`config.mk`:
```
export PLATFORM = asap7
export DESIGN_NAME = dmux_stream
export DESIGN_NICKNAME = d
export VERILOG_FILES = /design/src/rtl/dmux_stream_pkg.sv /design/src/rtl/dmux_chan_fifo.sv /design/src/rtl/dmux_stream.sv
export SDC_FILE = /design/constraint.sdc
export NUM_CORES = 1
export LEC_CHECK = 0
export BUFFER_PORTS_ARGS = -buffer_cell BUFx2_ASAP7_75t_R
export CORE_MARGIN = 0.5
export CORE_UTILIZATION = 66
export CORNER = TC
export CTS_CLUSTER_DIAMETER = 15
export DETAILED_ROUTE_END_ITERATION = 16
export PLACE_DENSITY_LB_ADDON = 0.2
export SYNTH_ARGS = -nofsm -noshare
export SYNTH_HDL_FRONTEND = slang
export SYNTH_SLANG_ARGS = --single-unit
```
`constraint.sdc`:
```
# times in ps, capacitances in fF
create_clock -name clk -period 610 [get_ports clk]
set_clock_uncertainty 20 [all_clocks]
set_input_delay 122 -clock clk [delete_from_list [all_inputs] [get_ports clk]]
set_output_delay 122 -clock clk [all_outputs]
set_load 3 [all_outputs]
```
`src/rtl/dmux_stream_pkg.sv`:
```
// Shared constants and pointer-compare helpers for the stream demultiplexer.
// Latency: n/a (types, constants and pure functions only).
// Backpressure: n/a.
package dmux_stream_pkg;

    localparam int                    DROP_CNT_W   = 8;
    localparam logic [DROP_CNT_W-1:0] DROP_CNT_MAX = 8'd255;

    // Pointers carry one extra wrap bit above the address bits (bit aw).
    // Full when the wrap bits differ and the address bits match.
    function automatic logic ptr_full(input logic [31:0] wr_ptr,
                                      input logic [31:0] rd_ptr,
                                      input logic [4:0]  aw);
        logic [31:0] diff;
        logic [31:0] lsb_mask;
        diff     = wr_ptr ^ rd_ptr;
        lsb_mask = (32'd1 << aw) - 32'd1;
        return diff[aw] && ((diff & lsb_mask) == 32'd0);
    endfunction

    // Empty when both pointers, wrap bit included, are identical.
    function automatic logic ptr_empty(input logic [31:0] wr_ptr,
                                       input logic [31:0] rd_ptr);
        return wr_ptr == rd_ptr;
    endfunction

endpackage

```
`src/rtl/dmux_chan_fifo.sv`:
```
// Per-channel synchronous FIFO with a wrap-bit pointer scheme.
// Latency: a word pushed at edge t is visible on pop_data from cycle t+1.
// Backpressure: a push is ignored while full, and a pop is ignored while empty.
module dmux_chan_fifo
    import dmux_stream_pkg::*;
#(
    parameter int WIDTH = 8,
    parameter int DEPTH = 4
) (
    input  logic             clk,
    input  logic             rst_n,
    input  logic             push,
    input  logic [WIDTH-1:0] push_data,
    input  logic             pop,
    output logic [WIDTH-1:0] pop_data,
    output logic             full,
    output logic             empty
);

    localparam int AW = $clog2(DEPTH);

    logic [WIDTH-1:0] mem [DEPTH];
    logic [AW:0]      wr_ptr;
    logic [AW:0]      rd_ptr;
    logic             do_push;
    logic             do_pop;

    assign full     = ptr_full(32'(wr_ptr), 32'(rd_ptr), 5'(AW));
    assign empty    = ptr_empty(32'(wr_ptr), 32'(rd_ptr));
    assign do_push  = push & ~full;
    assign do_pop   = pop & ~empty;
    assign pop_data = mem[rd_ptr[AW-1:0]];

    // Pointer update; the wrap bit takes care of itself by natural overflow.
    always_ff @(posedge clk or negedge rst_n) begin
        if (!rst_n) begin
            wr_ptr <= '0;
            rd_ptr <= '0;
        end else begin
            if (do_push) wr_ptr <= wr_ptr + 1'b1;
            if (do_pop)  rd_ptr <= rd_ptr + 1'b1;
        end
    end

    // Storage is cleared on reset, so an idle channel presents zero data.
    always_ff @(posedge clk or negedge rst_n) begin
        if (!rst_n) begin
            for (int i = 0; i < DEPTH; i++) mem[i] <= '0;
        end else if (do_push) begin
            mem[wr_ptr[AW-1:0]] <= push_data;
        end
    end

endmodule

```
`src/rtl/dmux_stream.sv`:
```
// 1-to-N stream demux (unicast by in_sel, or broadcast) with one FIFO per channel.
// Latency: a word accepted at edge t appears at its channel head from cycle t+1, and it is fully registered.
// Backpressure: in_ready depends only on the full flags (never on out_ready), and out-of-range selects are always accepted and dropped.
module dmux_stream
    import dmux_stream_pkg::*;
#(
    parameter  int N     = 4,
    parameter  int WIDTH = 8,
    parameter  int DEPTH = 4,
    localparam int SEL_W = $clog2(N)
) (
    input  logic                  clk,
    input  logic                  rst_n,
    input  logic                  in_valid,
    output logic                  in_ready,
    input  logic [WIDTH-1:0]      in_data,
    input  logic [SEL_W-1:0]      in_sel,
    input  logic                  in_bcast,
    output logic [N-1:0]          out_valid,
    input  logic [N-1:0]          out_ready,
    output logic [N*WIDTH-1:0]    out_data,
    output logic [DROP_CNT_W-1:0] drop_cnt
);

    logic [N-1:0] full;
    logic [N-1:0] empty;
    logic [N-1:0] sel_onehot;
    logic [N-1:0] push_vec;
    logic         sel_in_range;
    logic         accept;
    logic         drop;

    // Decode the target channel; an out-of-range select yields no one-hot bit.
    always_comb begin
        sel_onehot   = '0;
        sel_in_range = ({1'b0, in_sel} < (SEL_W+1)'(N));
        for (int k = 0; k < N; k++) begin
            sel_onehot[k] = (in_sel == SEL_W'(k));
        end
    end

    // Acceptance is decided from registered full flags only, and it is held low during reset.
    always_comb begin
        in_ready = 1'b0;
        if (!rst_n) begin
            in_ready = 1'b0;
        end else if (in_bcast) begin
            in_ready = ~(|full);
        end else if (!sel_in_range) begin
            in_ready = 1'b1;
        end else begin
            in_ready = ~(|(full & sel_onehot));
        end
    end

    assign accept   = in_valid & in_ready;
    assign drop     = accept & ~in_bcast & ~sel_in_range;
    assign push_vec = !accept ? '0 : (in_bcast ? '1 : sel_onehot);

    // Saturating count of words discarded for an out-of-range select.
    always_ff @(posedge clk or negedge rst_n) begin
        if (!rst_n) begin
            drop_cnt <= '0;
        end else if (drop && drop_cnt != DROP_CNT_MAX) begin
            drop_cnt <= drop_cnt + 1'b1;
        end
    end

    for (genvar k = 0; k < N; k++) begin : g_chan
        dmux_chan_fifo #(
            .WIDTH (WIDTH),
            .DEPTH (DEPTH)
        ) u_fifo (
            .clk       (clk),
            .rst_n     (rst_n),
            .push      (push_vec[k]),
            .push_data (in_data),
            .pop       (out_ready[k] & ~empty[k]),
            .pop_data  (out_data[k*WIDTH +: WIDTH]),
            .full      (full[k]),
            .empty     (empty[k])
        );
        assign out_valid[k] = ~empty[k];
    end

endmodule
```
==> results.txt, run 1 <==
----------------------------------------------------
[Run status]
  Result of the run ... finished clean

[Final layout]
  Final core area utilization ... 0.748
  Count of nets after finishing ... 1087
  Fraction of final layout cells sized beyond drive strength 1 ... 0.286
  Final cell count without fillers ... ~1.2k
  Diodes inserted ... 0
  Finished Cell Area ... approximately 140 um2
  Layout overhead on the synthesized area ... 11.7%

[Route]
  Final wirelength ... between 2000 and 2500 um
  Starting DRC count in detailed routing ... ~240
  Routed vias ... approximately 8.5k
  Post-route DRC ... 0
  Final routed wire length divided by cell count ... between 1.5 and 2 um
  Number of iterations in the first detailed-routing pass ... 4
  Antenna Nets Post-Route ... 0
  Average via count per standard cell ... 7.18

[Critical path]
  CP Max Fanout ... 13
  Worst Path Arrival ... approximately 370 ps
  Crit path kind ... reg2out
  Startpoint type of the worst setup path ... flop
  Required time at the worst-slack endpoint ... between 400 and 500 ps
  Critical Path End Type ... output port

[Floorplanning]
  Top-level I/O count ... 63
  Overall die width ... roughly 15 um
  Die area ... about 210 um2
  Row Count ... 50
  Standard cell core area ... roughly 180 um2
  Initial Util ... 0.670
  Die height ... ~15 um

[GRT]
  Busiest layer in global routing ... M2
  Wire length of the first global-routing pass ... ~3600 um
  M4 usage in global routing ... 0.0293
  Pin count of the biggest net entering global routing ... just under 100
  Vias in the first global route ... ~7.4k
  M2 demand-to-capacity share in global routing ... 0.329
  Global-route track usage on M3 ... 0.275
  Overflow left after global routing ... 0
  Total routing resource utilization after global routing ... 0.134

[CTS]
  Register clock-pin slew on the reported worst setup and hold paths ... ~16 ps
  Clock Sink Count ... roughly 150
  Clock insertion delay at the later pin of the skew report ... 85 ps
  Buffer levels on the longest clock path ... 2
  H-tree depth ... 4
  Post-CTS resize count ... 0
  Number of buffers added for setup after CTS ... 0
  Clock tree from TritonCTS ... done
  Number of buffers added by the clock tree synthesis step ... 17
  Root Buffer Master ... BUFx4_ASAP7_75t_R
  Number of hold buffers added after CTS ... 0

[Yosys]
  Synthesized area divided by synthesized cell count ... between 0.1 and 0.15 um2
  Count of unique library cells instantiated by Yosys ... 30
  Post-Synthesis Cell Area ... 123 um2
  YS warnings ... 1
  Synthesized netlist cell count ... 888
  Post-synthesis sequential element count ... 152
  Sequential cell area fraction in the yosys report ... 0.470

[STA]
  Unrepaired setup endpoints after global routing ... no
  Period utilisation layout ... 0.839
  Normalized max-slew margin ... 0.431
  Max frequency ... between 1500 and 2000 MHz
  Worst hold slack across all endpoints ... around 39 ps
  Setup-violating endpoint count in the final report ... 0
  Final TNS setup ... 0 ps
  Worst-margin pin slew ... around 180 ps
  Final hold viol count ... 0
  Final WS setup ... between 90 and 100 ps
  Min Tclk post-route ... between 500 and 600 ps
  Max Slew Vio Count ... 0

[Worst hold path]
  Path class of the lowest-slack min-delay path ... in2reg

[Pwr]
  P_leak ... 86.8 nW
  Total power ... 1.84 mW
  Worst IR Drop VDD ... just under 4 mV
  Pwr Density ... roughly 13000 nW/um2

[Placement]
  DP Wirelength ... 1510 um
  Final RePlAce weighted congestion ... 0.555
  Pre-CTS worst setup slack ... 137 ps
  Total instance count after detailed placement ... 1150
  Placed inst area ... around 130 um2
  # port buffers ... 54

[Job]
  Maximum Capacitance Violations ... 0

----------------------------------------------------
==> metal layers <==
metal,vias to the layer above,wire length [um]
M4,65,293
M5,0,37
M2,4655,778
M7,-,0
M6,0,0
M3,661,1170
M1,3103,-
==> final cells by class <==
class	instances	area [um2]
clock inverters	13	1.18
tie cells	160	7.00
repair buffers	71	5.51
well taps	100	2.92
multi-input cells	521	52.6
fillers	950	46.1
inverters	146	6.39
clock buffers	19	3.72
flip-flops and latches	152	57.6
==> cells in the final DEF, fill, tap and decap left out <==
master and count:
DFFASRHQNx1_ASAP7_75t_R 152, TIEHIx1_ASAP7_75t_R 152, INVx1_ASAP7_75t_R 146, OA21x2_ASAP7_75t_R 132, OR3x1_ASAP7_75t_R 96, AO21x1_ASAP7_75t_R 65, BUFx2_ASAP7_75t_R 53, NOR2x1_ASAP7_75t_R 50
NAND2x1_ASAP7_75t_R 47, OR4x1_ASAP7_75t_R 35, OA211x2_ASAP7_75t_R 32, XNOR2x2_ASAP7_75t_R 18, BUFx10_ASAP7_75t_R 16, BUFx3_ASAP7_75t_R 16, AND2x2_ASAP7_75t_R 8, TIELOx1_ASAP7_75t_R 8
XNOR2x1_ASAP7_75t_R 7, AOI21x1_ASAP7_75t_R 5, AND3x1_ASAP7_75t_R 5, OR2x2_ASAP7_75t_R 5, INVx4_ASAP7_75t_R 5, NOR3x2_ASAP7_75t_R 4, INVx5_ASAP7_75t_R 4, XOR2x2_ASAP7_75t_R 3
NOR2x2_ASAP7_75t_R 3, INVx3_ASAP7_75t_R 3, OAI21x1_ASAP7_75t_R 2, BUFx4_ASAP7_75t_R 2, BUFx8_ASAP7_75t_R 2, AO31x2_ASAP7_75t_R 1, AO32x1_ASAP7_75t_R 1, NOR3x1_ASAP7_75t_R 1
OR5x1_ASAP7_75t_R 1, INVx6_ASAP7_75t_R 1, BUFx6f_ASAP7_75t_R 1
==> sequential cells by signal (all words and copies together), names as in the netlist <==
name                  flops
g_chan.u_fifo.wr_ptr     12
g_chan.u_fifo.mem       128
g_chan.u_fifo.rd_ptr     12
==> synth_stat cells (all sizes together) <==
| library cell | count | area, um2 |
|---|---|---|
| TIELO | 1 | 0.0437 |
| OAI21 | 2 | 0.233 |
| NAND2 | 47 | 4.11 |
| DFFASRHQN | 152 | 57.6 |
| OR3 | 96 | 8.40 |
| AND2 | 8 | 0.700 |
| OR5 | 1 | 0.117 |
| AOI21 | 5 | 0.583 |
| AND3 | 5 | 0.437 |
| NOR2 | 53 | 4.81 |
| OA21 | 132 | 13.5 |
| TIEHI | 1 | 0.0437 |
| AO32 | 1 | 0.117 |
| OA211 | 32 | 3.73 |
| INV | 146 | 6.39 |
| NOR3 | 5 | 1.33 |
| AO21 | 65 | 5.69 |
| OR2 | 5 | 0.437 |
| AO31 | 1 | 0.233 |
| XNOR2 | 25 | 4.11 |
| OR4 | 35 | 3.57 |
| BUF | 67 | 5.86 |
| XOR2 | 3 | 0.481 |
==> final timing paths <==
| path | startpoint | to | slack [ps] | depth (start not counted) |
|---|---|---|---|---|
| max | g_chan[1].u_fifo.wr_ptr[0]$_DFFE_PN0P_ | in_ready | 99 | 5 |
| min | out_ready[2] | g_chan[2].u_fifo.rd_ptr[0]$_DFFE_PN0P_ | 39 | 3 |
| max reg2reg | g_chan[0].u_fifo.wr_ptr[0]$_DFFE_PN0P_ | g_chan[1].u_fifo.mem[6]$_DFFE_PN0P_ | 133 | 7 |
| min reg2reg | g_chan[3].u_fifo.wr_ptr[2]$_DFFE_PN0P_ | g_chan[3].u_fifo.wr_ptr[2]$_DFFE_PN0P_ | 42 | 1 |
| max in group asynchronous | rst_n | g_chan[1].u_fifo.mem[28]$_DFFE_PN0P_ | 341 | 3 |
| min in group asynchronous | rst_n | g_chan[3].u_fifo.mem[17]$_DFFE_PN0P_ | 64 | 2 |
==> where the power goes <==
group          internal, mW  leakage [nW]  switching, mW
Sequential            0.535          27.7          0.109
Combinational         0.459          52.2          0.476
Clock                 0.136          6.91          0.122
==> critical path, cell delays in order (launching register included) <==
cell	delay, ps
DFFASRHQNx1_ASAP7_75t_R	112
XNOR2x1_ASAP7_75t_R	41
AND2x2_ASAP7_75t_R	30
AND3x1_ASAP7_75t_R	43
NOR3x1_ASAP7_75t_R	28
BUFx2_ASAP7_75t_R	30
==> cell families after synthesis <==
family,after synthesis,synth area share
other,2,0.000714
buffers and inverters,213,0.100
DFF,152,0.470
xor gates and xnor gates,28,0.0375
AOI/OAI and AO/OA,238,0.196
and+or+nand+nor,255,0.195
No activity file was read; power rests on OpenSTA's default activity.
==> run 2, diff against run 1 <==
- CORE_UTILIZATION: 66 -> 61
- clock period: 610 -> 510 ps (I/O delays scaled with it)
==> run 2 against run 1 <==
Effect of this change: first-iteration DRC count up 1.7%; sequential cell count stayed put; sequential power rose by 18%; critical path type unchanged; largest power group unchanged.
==> results.txt, run 2 (synthesis results as in run 1) <==
----------------------------------------------------
[Run status]
  Result of the run ... finished clean

[CTS]
  Number of buffers added by the clock tree synthesis step ... 17 (unchanged)
  Number of hold buffers added after CTS ... 0 (unchanged)
  Number of buffers added for setup after CTS ... 0 (unchanged)
  Clock tree from TritonCTS ... done
  Register clock-pin slew on the reported worst setup and hold paths ... 17 ps (about the same)
  Buffer levels on the longest clock path ... 2 (unchanged)
  H-tree depth ... 4 (unchanged)
  Root Buffer Master ... BUFx4_ASAP7_75t_R
  Clock Sink Count ... 152 (unchanged)
  Clock insertion delay at the later pin of the skew report ... 85 ps (about the same)
  Post-CTS resize count ... 0 (unchanged)

[Final layout]
  Final core area utilization ... 0.693 (-0.0549)
  Highest-count cells in the layout ignoring fill and taps ... 152 x DFFASRHQNx1_ASAP7_75t_R, 152 x TIEHIx1_ASAP7_75t_R, 146 x INVx1_ASAP7_75t_R
  Max FFs per register ... 128 (unchanged)
  FILL cells ... 1093 (+15%)
  Largest registers ranked by flip-flop count ... g_chan.u_fifo.mem (128), g_chan.u_fifo.rd_ptr (12), g_chan.u_fifo.wr_ptr (12)
  Count of nets after finishing ... 1088 (+0.092%)
  Diodes inserted ... 0 (unchanged)
  Fraction of final layout cells sized beyond drive strength 1 ... 0.286 (unchanged)
  Register name with the most flops ... g_chan.u_fifo.mem
  Layout overhead on the synthesized area ... 12.0%

[Route]
  Post-route DRC ... 0 (unchanged)
  Final routed wire length divided by cell count ... 2.01 um (+4.1%)
  Starting DRC count in detailed routing ... 245 (+1.7%)
  Antenna Nets Post-Route ... 0 (unchanged)
  Routed vias ... 8434 (-0.59%)
  Number of iterations in the first detailed-routing pass ... 4 (unchanged)
  Average via count per standard cell ... 7.11 (-0.92%)
  Final wirelength ... 2380 um (+4.5%)

[Pwr]
  Clock power frac ... 0.142 (about the same)
  Internal power component ... 1.37 mW (+21%)
  Logic pwr share ... 0.515 (+0.006)
  Total power ... 2.21 mW (+20%)
  Switching fraction of total power ... 0.383 (-0.00206)
  Worst IR Drop VDD ... 4.42 mV (+14%)
  Part of the total power dissipated in sequential elements ... 0.343 (-0.007)
  P_leak ... 87.1 nW (+0.28%)
  Pwr Density ... 16100 nW/um2 (+20%)
  NetSw ... 848 uW (+20%)

[Placement]
  DP Wirelength ... 1530 um (+1.7%)
  Final RePlAce weighted congestion ... 0.555 (+0.13%)
  Pre-CTS worst setup slack ... 80.4 ps (-56.3 ps)
  # port buffers ... 54 (unchanged)

[Critical path]
  Worst R2R Start ... g_chan[0].u_fifo.rd_ptr[0]$_DFFE_PN0P_
  Worst r2r path cells ... 7 (unchanged)
  Crit path kind ... reg2out
  Reg-to-reg endpoint ... g_chan[3].u_fifo.mem[9]$_DFFE_PN0P_
  Worst Path Buf+Inv ... 2 (+1)
  Critical-path cell with the highest stage delay ... DFFASRHQNx1_ASAP7_75t_R
  Required time at the worst-slack endpoint ... 388 ps (-80 ps)
  Stage delay of the slowest cell on the critical path ... 97 ps (-15 ps)
  Internal reg-to-reg setup slack ... 72 ps (-61 ps)
  Startpoint type of the worst setup path ... flop
  Critical Path End Type ... output port
  Worst Path Arrival ... 348 ps (-22 ps)
  Worst path cell trace ... INVx1 > OA211x2 > AO21x1 > BUFx2
  Family with the most delay on the worst path ... flip-flops
  CP Max Fanout ... 10 (-3)

[GRT]
  Total routing resource utilization after global routing ... 0.131 (-0.00275)
  Overflow left after global routing ... 0 (unchanged)
  M4 usage in global routing ... 0.0275 (-0.00180)
  M2 demand-to-capacity share in global routing ... 0.326 (-0.00357)
  Wire length of the first global-routing pass ... 3810 um (+5.7%)
  Pin count of the biggest net entering global routing ... 89 (-10%)
  Vias in the first global route ... 7491 (+1.9%)
  Global-route track usage on M3 ... 0.268 (-0.00656)
  Busiest layer in global routing ... M2

[Floorplanning]
  Standard cell core area ... 198 um2 (+8.1%)
  Die area ... 230 um2 (+7.6%)
  Top-level I/O count ... 63 (unchanged)
  Overall die width ... 15.2 um (+3.7%)
  Die height ... 15.2 um (+3.7%)
  Initial Util ... 0.619 (-0.0504)
  Row Count ... 52 (+4.0%)

[STA]
  Final hold viol count ... 0 (unchanged)
  Normalized max-slew margin ... 0.384 (-0.0471)
  Worst-margin pin slew ... 197 ps (+15.1 ps)
  Final WS setup ... 40.4 ps (-58.1 ps)
  Unrepaired setup endpoints after global routing ... no
  Min Tclk post-route ... 470 ps
  Setup-violating endpoint count in the final report ... 0 (unchanged)
  Period utilisation layout ... 0.921
  Final TNS setup ... 0 ps (unchanged)
  Max frequency ... ~2100 MHz
  Max Slew Vio Count ... 0 (unchanged)

[Worst hold path]
  WHS Path Cells ... 3 (unchanged)
  Sink of the worst hold path ... g_chan[0].u_fifo.rd_ptr[0]$_DFFE_PN0P_
  Critical hold path startpoint ... out_ready[0]
  Path class of the lowest-slack min-delay path ... in2reg

[Job]
  Maximum Capacitance Violations ... 0 (unchanged)

----------------------------------------------------
==> run 2: worst register-to-register path: stages, from the launching register on <==
cell                     delay, ps
DFFASRHQNx1_ASAP7_75t_R         94
XNOR2x1_ASAP7_75t_R             41
AND2x2_ASAP7_75t_R              26
AO32x1_ASAP7_75t_R              42
OR5x1_ASAP7_75t_R               64
BUFx3_ASAP7_75t_R               57
NOR2x2_ASAP7_75t_R              43
OA21x2_ASAP7_75t_R              30
==> run 2: how the worst max path moves through the flow <==
| stage | from | end | depth (start not counted) |
|---|---|---|---|
| floorplan | in_bcast | g_chan[3].u_fifo.wr_ptr[2]$_DFFE_PN0P_ | 7 |
| global placement | in_bcast | g_chan[3].u_fifo.mem[12]$_DFFE_PN0P_ | 8 |
| detailed placement | in_bcast | g_chan[3].u_fifo.mem[12]$_DFFE_PN0P_ | 8 |
| CTS | g_chan[3].u_fifo.rd_ptr[0]$_DFFE_PN0P_ | out_data[26] | 4 |
| global route | g_chan[3].u_fifo.rd_ptr[0]$_DFFE_PN0P_ | out_data[26] | 4 |
| finish | g_chan[3].u_fifo.rd_ptr[0]$_DFFE_PN0P_ | out_data[26] | 4 |
==> run 2: final cells by class <==
| type | count | area, um2 | area share |
|---|---|---|---|
| Clock buffer | 22 | 4.13 | 0.0301 |
| Tie cell | 160 | 7.00 | 0.0510 |
| Timing Repair Buffer | 72 | 5.66 | 0.0412 |
| Inverter | 146 | 6.39 | 0.0466 |
| Sequential cell | 152 | 57.6 | 0.420 |
| Clock inverter | 9 | 0.787 | 0.00574 |
| Tap cell | 104 | 3.03 | 0.0221 |
| Multi-Input combinational cell | 521 | 52.6 | 0.383 |
==> run 2: power groups by stage <==
| stage | registers [mW] | logic [mW] | clock network (mW) |
|---|---|---|---|
| floorplan | 0.740 | 0.996 | 0 |
| global placement | 0.762 | 1.12 | 0 |
| detailed placement | 0.767 | 1.13 | 0 |
| CTS | 0.759 | 1.14 | 0.315 |
| global route | 0.769 | 1.19 | 0.325 |
| finish | 0.759 | 1.14 | 0.314 |
==> run 2: per-stage QoR <==
stage | area (um2) | hold slack [ps] | std cells
CTS | 137 | 18.2 | 1186
finish | 137 | 20.0 | 1186
global route | 137 | 16.1 | 1186
floorplan | 129 | 39.9 | 1046
global placement | 132 | 42.2 | 1155
detailed placement | 132 | 42.2 | 1155
==> run 2: per-layer routing <==
metal	vias up	wire length, um	part of all wire
M6	0	0	0
M7	-	0	0
M4	56	279	0.12
M3	605	1220	0.51
M5	0	36	0.015
M1	3099	-	-
M2	4674	846	0.36
==> run 3, diff against run 2 <==
- CORE_UTILIZATION: 61 -> 66
- TNS_END_PERCENT: unset -> 20
- clock period: 510 -> 545 ps (I/O delays scaled with it)
==> run 3 against run 2 <==
Effect of this change: critical path depth unchanged; largest cell class unchanged; worst setup slack better by 35 ps; count of clock-buffer cells in the layout up 6.
==> results.txt, run 3 (synthesis results as in run 1) <==
----------------------------------------------------
[Run status]
  Result of the run ... finished clean

[Critical path]
  Reg-to-reg endpoint ... g_chan[0].u_fifo.mem[10]$_DFFE_PN0P_
  Critical Path End Type ... output port
  Worst Path Arrival ... 340 ps (-7 ps)
  Crit path kind ... reg2out
  Internal reg-to-reg setup slack ... 84 ps (+11 ps)
  Worst R2R Start ... g_chan[0].u_fifo.rd_ptr[0]$_DFFE_PN0P_
  Startpoint type of the worst setup path ... flop
  Required time at the worst-slack endpoint ... 416 ps (+28 ps)
  CP Max Fanout ... 10 (unchanged)
  Worst r2r path cells ... 7 (unchanged)

[CTS]
  Number of buffers added for setup after CTS ... 0 (unchanged)
  Clock Sink Count ... 152 (unchanged)
  Number of hold buffers added after CTS ... 0 (unchanged)
  Root Buffer Master ... BUFx4_ASAP7_75t_R
  Clock insertion delay at the later pin of the skew report ... 83 ps (about the same)
  Number of buffers added by the clock tree synthesis step ... 17 (unchanged)
  H-tree depth ... 4 (unchanged)
  Register clock-pin slew on the reported worst setup and hold paths ... 14 ps (-3 ps)
  Post-CTS resize count ... 0 (unchanged)
  Buffer levels on the longest clock path ... 2 (unchanged)
  Clock tree from TritonCTS ... done

[Floorplanning]
  Die height ... 14.6 um (-3.6%)
  Die area ... 214 um2 (-7.1%)
  Initial Util ... 0.670 (+0.0504)
  Top-level I/O count ... 63 (unchanged)
  Overall die width ... 14.6 um (-3.6%)
  Standard cell core area ... 183 um2 (-7.5%)
  Row Count ... 50 (-3.8%)

[STA]
  Final TNS setup ... 0 ps (unchanged)
  Min Tclk post-route ... 469 ps
  Normalized max-slew margin ... 0.384 (about the same)
  Period utilisation layout ... 0.861
  Worst-margin pin slew ... 197 ps (-0.0359 ps)
  Unrepaired setup endpoints after global routing ... no
  Final hold viol count ... 0 (unchanged)
  Final WS setup ... 75.6 ps (+35.2 ps)
  Max frequency ... about 2100 MHz
  Setup-violating endpoint count in the final report ... 0 (unchanged)
  Max Slew Vio Count ... 0 (unchanged)

[Final layout]
  Highest-count cells in the layout ignoring fill and taps ... 152 x DFFASRHQNx1_ASAP7_75t_R, 152 x TIEHIx1_ASAP7_75t_R, 146 x INVx1_ASAP7_75t_R
  Max FFs per register ... 128 (unchanged)
  FILL cells ... 953 (-13%)
  Register name with the most flops ... g_chan.u_fifo.mem
  Layout overhead on the synthesized area ... 12.0% (about the same)
  Count of nets after finishing ... 1087 (-0.092%)
  Diodes inserted ... 0 (unchanged)
  Fraction of final layout cells sized beyond drive strength 1 ... 0.283 (-0.00265)
  Sequential cell area ... 57.6 um2 (unchanged)
  Combined area of the multi-input logic cells ... 52.6 um2 (unchanged)
  Largest registers ranked by flip-flop count ... g_chan.u_fifo.mem (128), g_chan.u_fifo.rd_ptr (12), g_chan.u_fifo.wr_ptr (12)

[GRT]
  Vias in the first global route ... 7416 (-1.0%)
  Overflow left after global routing ... 0 (unchanged)
  Wire length of the first global-routing pass ... 3670 um (-3.6%)
  Pin count of the biggest net entering global routing ... 123 (+38%)
  Total routing resource utilization after global routing ... 0.136 (+0.00537)

[Placement]
  Pre-CTS worst setup slack ... 84.1 ps (+3.71 ps)
  DP Wirelength ... 1520 um (-0.57%)
  Final RePlAce weighted congestion ... 0.583 (+4.9%)
  # port buffers ... 54 (unchanged)

[Route]
  M4 wire length ... 326 um (+17%)
  Final routed wire length divided by cell count ... 1.96 um (-2.4%)
  Routed length on M3 ... 1190 um (-2.7%)
  Average via count per standard cell ... 7.12 (+0.13%)
  Final wirelength ... 2310 um (-3.0%)
  Number of iterations in the first detailed-routing pass ... 4 (unchanged)
  Antenna Nets Post-Route ... 0 (unchanged)
  Starting DRC count in detailed routing ... 268 (+9.4%)
  Post-route DRC ... 0 (unchanged)
  Routed length on M2 ... 745 um (-12%)
  Routed vias ... 8388 (-0.55%)

[Pwr]
  P_leak ... 87.6 nW (+0.62%)
  Total power ... 2.08 mW (-6.0%)
  Pwr Density ... 15200 nW/um2 (-6.1%)
  Worst IR Drop VDD ... 4.12 mV (-6.8%)

[Worst hold path]
  Path class of the lowest-slack min-delay path ... in2async

[Job]
  Maximum Capacitance Violations ... 0 (unchanged)

----------------------------------------------------
-- run 3: cell types whose count changed in the layout (fill, tap and decap cells not counted), sizes merged --
cell,change
INV,-9
BUF,+5
-- run 3: power breakdown --
part | leakage (nW) | internal (mW) | switching, mW
logic | 52.4 | 0.517 | 0.553
registers | 27.7 | 0.599 | 0.107
clock network | 7.49 | 0.190 | 0.115
-- run 3: how the worst max path moves through the flow --
| stage | endpoint | depth (start not counted) | from | slack, ps |
|---|---|---|---|---|
| floorplan | g_chan[3].u_fifo.wr_ptr[2]$_DFFE_PN0P_ | 7 | in_bcast | 177 |
| global placement | g_chan[0].u_fifo.mem[10]$_DFFE_PN0P_ | 8 | in_bcast | 90 |
| detailed placement | g_chan[0].u_fifo.mem[10]$_DFFE_PN0P_ | 8 | in_bcast | 84 |
| CTS | in_ready | 5 | g_chan[1].u_fifo.rd_ptr[0]$_DFFE_PN0P_ | 75 |
| global route | out_data[26] | 4 | g_chan[3].u_fifo.rd_ptr[0]$_DFFE_PN0P_ | 62 |
| finish | out_data[13] | 4 | g_chan[1].u_fifo.rd_ptr[0]$_DFFE_PN0P_ | 76 |
-- run 3: area by class of cell --
cell class	instances	area share
Clock buffer	28	0.0374
Inverter	146	0.0465
Tap cell	100	0.0212
Multi-Input combinational cell	521	0.383
Tie cell	160	0.0510
Timing Repair Buffer	71	0.0410
Sequential cell	152	0.420
-- run 3: worst max-delay path, stage by stage, from the launching register on --
cell,delay (ps)
DFFASRHQNx1_ASAP7_75t_R,95
INVx1_ASAP7_75t_R,53
OA211x2_ASAP7_75t_R,58
AO21x1_ASAP7_75t_R,24
BUFx2_ASAP7_75t_R,25
-- run 3: per-stage QoR --
step / utilization / instance area, um2 / std cells / hold slack (ps)
finish: 0.750 / 137 / 1178 / 12.8
global route: 0.750 / 137 / 1178 / 11.7
CTS: 0.750 / 137 / 1178 / 17.7
detailed placement: 0.722 / 132 / 1150 / 43.6
global placement: 0.722 / 132 / 1150 / 42.3
floorplan: - / 129 / 1046 / 39.9
-- run 3: routing by layer --
metal | vias to the layer above | share of wire | global-route usage
M4 | 57 | 0.14 | 0.0315
M1 | 3096 | - | -
M3 | 641 | 0.51 | 0.280
M6 | 0 | 0 | 0
M2 | 4594 | 0.32 | 0.327
M5 | 0 | 0.022 | 0.0331
M7 | - | 0 | 0
